**src/rtl/perceptron_train_dp.sv**
```systemverilog
// Perceptron datapath: serial multiply-accumulate inference over N_IN inputs,
// threshold activation, and an optional single-cycle perceptron weight update
// with saturating arithmetic. Weights and bias are loaded through a write port.
module perceptron_train_dp #(
  parameter int WIDTH    = 8,
  parameter int N_IN     = 4,
  parameter int WW       = 8,
  parameter int LR_SHIFT = 0,
  localparam int ACC_W   = WIDTH + WW + $clog2(N_IN) + 1
) (
  input  logic                          clk,
  input  logic                          reset,
  input  logic                          enable,
  input  logic                          start_i,
  input  logic                          train_i,
  input  logic                          target_i,
  input  logic [N_IN*WIDTH-1:0]         x_i,
  input  logic                          w_we_i,
  input  logic [$clog2(N_IN+1)-1:0]     w_idx_i,
  input  logic signed [WW-1:0]          w_data_i,
  output logic                          busy_o,
  output logic                          done_o,
  output logic                          y_o,
  output logic                          err_o,
  output logic signed [ACC_W-1:0]       acc_o
);

  typedef enum logic [1:0] {S_IDLE, S_MAC, S_ACT, S_UPD} state_t;
  typedef logic [$clog2(N_IN)-1:0]   idx_t;
  typedef logic [$clog2(N_IN+1)-1:0] widx_t;

  state_t                  r_state, w_next;
  idx_t                    r_idx;
  logic signed [WIDTH-1:0] r_x [N_IN];
  logic signed [WW-1:0]    r_w [N_IN];
  logic signed [WW-1:0]    r_b;
  logic                    r_train, r_target;
  logic signed [ACC_W-1:0] r_acc, r_acc_o;
  logic                    r_y, r_err, r_done;

  logic                          w_y, w_last, w_upd;
  logic signed [WIDTH-1:0]       w_x_sel;
  logic signed [WW-1:0]          w_w_sel;
  logic signed [WIDTH+WW-1:0]    w_prod;
  logic signed [ACC_W-1:0]       w_prod_ext;
  logic signed [WW-1:0]          w_w_new [N_IN];
  logic signed [WW-1:0]          w_b_new;

  function automatic logic signed [ACC_W-1:0] ext_w(input logic signed [WW-1:0] v);
    return {{(ACC_W-WW){v[WW-1]}}, v};
  endfunction

  function automatic logic signed [ACC_W-1:0] ext_x(input logic signed [WIDTH-1:0] v);
    return {{(ACC_W-WIDTH){v[WIDTH-1]}}, v};
  endfunction

  // Clamp a wide signed value into the WW-bit signed weight range.
  function automatic logic signed [WW-1:0] sat_ww(input logic signed [ACC_W-1:0] v);
    logic signed [ACC_W-1:0] hi, lo;
    hi = {{(ACC_W-WW+1){1'b0}}, {(WW-1){1'b1}}};
    lo = {{(ACC_W-WW+1){1'b1}}, {(WW-1){1'b0}}};
    if (v > hi)      sat_ww = {1'b0, {(WW-1){1'b1}}};
    else if (v < lo) sat_ww = {1'b1, {(WW-1){1'b0}}};
    else             sat_ww = v[WW-1:0];
  endfunction

  // Current MAC term: sign-extend both operands so the product is full precision.
  assign w_x_sel    = r_x[r_idx];
  assign w_w_sel    = r_w[r_idx];
  assign w_prod     = {{WW{w_x_sel[WIDTH-1]}}, w_x_sel} * {{WIDTH{w_w_sel[WW-1]}}, w_w_sel};
  assign w_prod_ext = {{(ACC_W-WIDTH-WW){w_prod[WIDTH+WW-1]}}, w_prod};

  assign w_y    = ~r_acc[ACC_W-1];
  assign w_last = (r_idx == idx_t'(N_IN-1));
  assign w_upd  = r_train && (w_y != r_target);

  // Candidate weights and bias after one perceptron step toward the target.
  always_comb begin
    // NOTE: every combinational output gets a value on every path, so no latch is inferred.
    w_b_new = sat_ww(ext_w(r_b) + (r_target ? {{(ACC_W-1){1'b0}}, 1'b1} : {ACC_W{1'b1}}));
    for (int k = 0; k < N_IN; k++) begin
      w_w_new[k] = sat_ww(ext_w(r_w[k]) + (r_target ? ext_x(r_x[k] >>> LR_SHIFT)
                                                    : -ext_x(r_x[k] >>> LR_SHIFT)));
    end
  end

  // Next-state decode.
  always_comb begin
    w_next = r_state;
    unique case (r_state)
      S_IDLE:  if (start_i) w_next = S_MAC;
      S_MAC:   if (w_last)  w_next = S_ACT;
      S_ACT:   w_next = w_upd ? S_UPD : S_IDLE;
      S_UPD:   w_next = S_IDLE;
      default: w_next = S_IDLE;
    endcase
  end

  // State register, frozen while enable is low.
  always_ff @(posedge clk or negedge reset) begin
    // NOTE: sequential state uses non-blocking assignments so every flop samples pre-edge values.
    if (!reset)      r_state <= S_IDLE;
    else if (enable) r_state <= w_next;
  end

  // Datapath registers: sample, accumulate, activate, update, and host weight writes.
  always_ff @(posedge clk or negedge reset) begin
    if (!reset) begin
      // NOTE: the weight file is small and must come up cleared, so it is reset like ordinary flops.
      for (int k = 0; k < N_IN; k++) begin
        r_w[k] <= '0;
        r_x[k] <= '0;
      end
      r_b      <= '0;
      r_idx    <= '0;
      r_train  <= 1'b0;
      r_target <= 1'b0;
      r_acc    <= '0;
      r_acc_o  <= '0;
      r_y      <= 1'b0;
      r_err    <= 1'b0;
      r_done   <= 1'b0;
    end else if (enable) begin
      r_done <= 1'b0;
      unique case (r_state)
        S_IDLE: begin
          if (start_i) begin
            for (int k = 0; k < N_IN; k++) r_x[k] <= x_i[k*WIDTH +: WIDTH];
            r_train  <= train_i;
            r_target <= target_i;
            r_acc    <= ext_w(r_b);
            r_idx    <= '0;
          end else if (w_we_i) begin
            // A start in the same cycle takes priority and drops the write.
            if (w_idx_i < widx_t'(N_IN))       r_w[w_idx_i[$clog2(N_IN)-1:0]] <= w_data_i;
            else if (w_idx_i == widx_t'(N_IN)) r_b <= w_data_i;
          end
        end
        S_MAC: begin
          r_acc <= r_acc + w_prod_ext;
          r_idx <= r_idx + 1'b1;
        end
        S_ACT: begin
          r_acc_o <= r_acc;
          r_y     <= w_y;
          r_err   <= (w_y != r_target);
          r_done  <= ~w_upd;
        end
        S_UPD: begin
          for (int k = 0; k < N_IN; k++) r_w[k] <= w_w_new[k];
          r_b    <= w_b_new;
          r_done <= 1'b1;
        end
        default: ;
      endcase
    end
  end

  assign busy_o = (r_state != S_IDLE);
  assign done_o = r_done;
  assign y_o    = r_y;
  assign err_o  = r_err;
  assign acc_o  = r_acc_o;

endmodule

```
**config.mk**
```make
export PLATFORM = ihp-sg13g2
export DESIGN_NAME = perceptron_train_dp
export DESIGN_NICKNAME = d
export VERILOG_FILES = /design/src/rtl/perceptron_train_dp.sv
export SDC_FILE = /design/constraint.sdc
export NUM_CORES = 1
export LEC_CHECK = 0
export ABC_AREA = 1
export BUFFER_PORTS_ARGS = -buffer_cell sg13g2_buf_4
export CORE_AREA = 18 18 246 249
export CTS_CLUSTER_DIAMETER = 80
export DETAILED_ROUTE_END_ITERATION = 8
export DIE_AREA = 0 0 264 267
export GPL_TIMING_DRIVEN = 0
export PLACE_DENSITY = 0.63
export SYNTH_ARGS = -nofsm -noshare
export SYNTH_HDL_FRONTEND = slang
export SYNTH_SLANG_ARGS = --single-unit
```
**constraint.sdc**
```tcl
create_clock -name clk -period 4.2 [get_ports clk]
set_input_delay 0.42 -clock clk [delete_from_list [all_inputs] [get_ports clk]]
set_output_delay 0.42 -clock clk [all_outputs]
set_load 0.005 [all_outputs]
```
==> qor.json <==
{
  "die": {
    "initial_core_util_pct": 40.7,
    "nWellTaps": 0,
    "dieArea_um2": 70500,
    "design.core.area_um2": 51600,
    "ios": 73,
    "die_width_um": 264,
    "die_height_um": 267,
    "core.rowCount": 60
  },
  "hold_path": {
    "worstHoldStart": "x_i[19]",
    "whs_endpoint": "r_x[11]",
    "hold_path_depth": 3,
    "worstHoldPathType": "in2reg"
  },
  "clocking": {
    "cts.reportedPaths.clkPinSlew_ps": 30,
    "cts.sinks": 119,
    "clk_latency_ps": 380,
    "cts_made_buffers": 49,
    "cts_tree": "done",
    "clock_tree.buffer_depth": 3,
    "cts_max_level": 5,
    "root_buffer": "buf_8"
  },
  "worst_setup_path": {
    "crit_path_max_cell_delay_ps": 230,
    "worst_path_max_delay_cell": "nor3_1",
    "worstPathArrival_ps": 4250,
    "critPathMostFrequentCell": "buf_1",
    "reg2reg_setup_slack_ps": 210,
    "worst_path_maximum_fanout": 8,
    "r2r_cells": 36,
    "critPathRequiredTime_ps": 4450,
    "timing.setup.critical_path_class": "reg2reg",
    "r2r-end": "r_acc[10]",
    "worstReg2RegStart": "r_idx[0]",
    "worst_setup_path_start_kind": "flip-flop",
    "worst_setup_path_end_kind": "flip-flop"
  },
  "routing": {
    "drt_first_pass_iters": 5,
    "ant_nets": 0,
    "vias_per_cell": 6.00,
    "detail_route.iter0.violations": 660,
    "via_count": 11811,
    "drt-wirelength-per-cell_um": 26.6,
    "totalWireLength_mm": 52.3,
    "drc": 0
  },
  "grt": {
    "groute.usage.overall_pct": 9.80,
    "grt_pass1_vias": 11753,
    "grt_remaining_overflow": 0,
    "grt_first_pass_wirelength_mm": 80.3,
    "number_of_antenna_violations_at_the_first_check_in_global_routing": 0,
    "grt_max_degree": 17
  },
  "synth": {
    "largest_area_contributor_in_the_synthesized_netlist": "dfrbpq_1",
    "postSynthNetCount": 1772,
    "synth_seq_cells": 119,
    "synthesis.yosys.warnings": 1,
    "synth_cell_type_count": 35,
    "ys_top_cells_by_count": "nor2_1, nand2_1, inv_1",
    "synthTopCellsByArea": "dfrbpq_1, xnor2_1, nor2_1",
    "yosys_most_used_dff": "dfrbpq_1",
    "yosys.area.top_type_share_pct": 27.8,
    "mappedNetlistArea_um2": 21000,
    "yosys.cell_count.top_type": "nor2_1",
    "synth_sequential_area_ratio_pct": 27.8,
    "synth.avg_cell_area_um2": 12.2,
    "post_synth_inst_count": 1722
  },
  "timing": {
    "worst_slew_margin_rel_pct": 86.8,
    "timing.final.crit_share_pct": 95.0,
    "skew_ps": 15.9,
    "timing_worst_slew_pin_value_ps": 332,
    "timing.final.hold_violations": 0,
    "final-setup-viol-count": 0,
    "fin_crit_ps": 3990,
    "maxClockFrequency_mhz": 251,
    "timing.final.max_slew_violations": 0,
    "number_of_max_fanout_violations_in_the_final_report": 1
  },
  "placed_design": {
    "detailedPlacementHpwl_mm": 42.4,
    "io_buffers": 71,
    "dp.cells": 1859,
    "place_congestion": 0.512,
    "post_dp_cell_area_um2": 22500
  },
  "final_layout": {
    "stdcell_count": 1969,
    "final_net_count": 2012,
    "finalCoreUtilization_pct": 47.7,
    "final_area_um2": 24600,
    "num_antenna_cells": 0,
    "drive_gt1_share_pct": 13.9,
    "area_delta_synth_final_pct": 17.4
  },
  "run_status": {
    "status": "finished with violations",
    "failing_checks": "max-fanout violations"
  },
  "run": {
    "cap_viol_max_count": 0
  }
}
## per-stage QoR
stage               worst slack [ps]  setup TNS [ps]  hold slack (ps)
floorplan                        955               0              275
global placement                 414               0              282
detailed placement              -491           -1950              284
CTS                             12.1               0              193
global route                   -44.8           -90.6              188
finish                           210               0              228
## kinds of logic after synthesis
kind of cell / after synthesis / share of synthesized area (%)
AOI/OAI and AO/OA: 329 / 15.7
xor gates and xnor gates: 218 / 15.1
buffers and inverters: 304 / 11.2
DFF: 119 / 27.8
muxes: 13 / 1.12
and+or+nand+nor: 739 / 29.1
## flip-flops by register name, indices dropped and copies added, names as in the netlist, 2 cells and up
name	flops
r_idx	2
r_x	32
r_b	8
r_state	2
r_w	32
r_acc	19
acc_o	19
## worst max-delay path by stage
stage	start	endpoint	slack [ps]	cells after the start
global placement	r_idx[0]	r_acc[18]	410	35
floorplan	r_idx[0]	r_acc[18]	950	36
global route	r_idx[0]	r_acc[17]	-40	42
detailed placement	r_idx[0]	r_acc[17]	-490	37
finish	r_idx[0]	r_acc[10]	210	36
CTS	r_idx[0]	r_acc[17]	10	40
## placed cells by master, fill, tap and decap left out, drive strengths merged
master,instances
nor2,249
nand2b,49
dfrbpq,119
nand3b,16
and2,18
xnor2,144
nor3,18
nor4,1
nand3,72
nand2,262
inv,201
mux2,13
nand4,2
buf,350
a21oi,151
or2,12
nor2b,40
a21o,53
o21ai,66
a22oi,59
xor2,74
## metal layers
metal   global-route usage (%)  routed length, um  up-vias
Metal1                       -                  -     6038
Metal2                    23.6              26400     5440
Metal3                    16.0              23300      331
Metal4                   0.313               2660        2
Metal5                       0                 17        -
## worst max-delay path, delay by kind of cell (launching register included)
kind | cells | cell delay (ps)
buf+inv | 19 | 1390
xor+xnor | 10 | 1620
flops | 1 | 190
compound gates | 3 | 200
simple gates | 4 | 440
## layout make-up
type / instances / area, um^2
fill: 3187 / 27000
inverter: 192 / 1120
multi-input combinational: 1299 / 12900
clock buffer: 49 / 1500
sequential: 119 / 5830
buffer: 112 / 1240
timing repair buffer: 189 / 2000
clock inverter: 9 / 49.0
## repair_timing
action,4_1_cts,5_1_grt
pin swaps,10,41
hold buffers,0,0
cloned,0,0
resized for setup,8,39
endpoints found under the hold margin,0,0
setup buffers,22,30
endpoints found under the setup margin,7,7
Power is left out: the tool's default activity adds up to more than one toggle a clock period on the data nets, which glitch-free logic cannot reach.
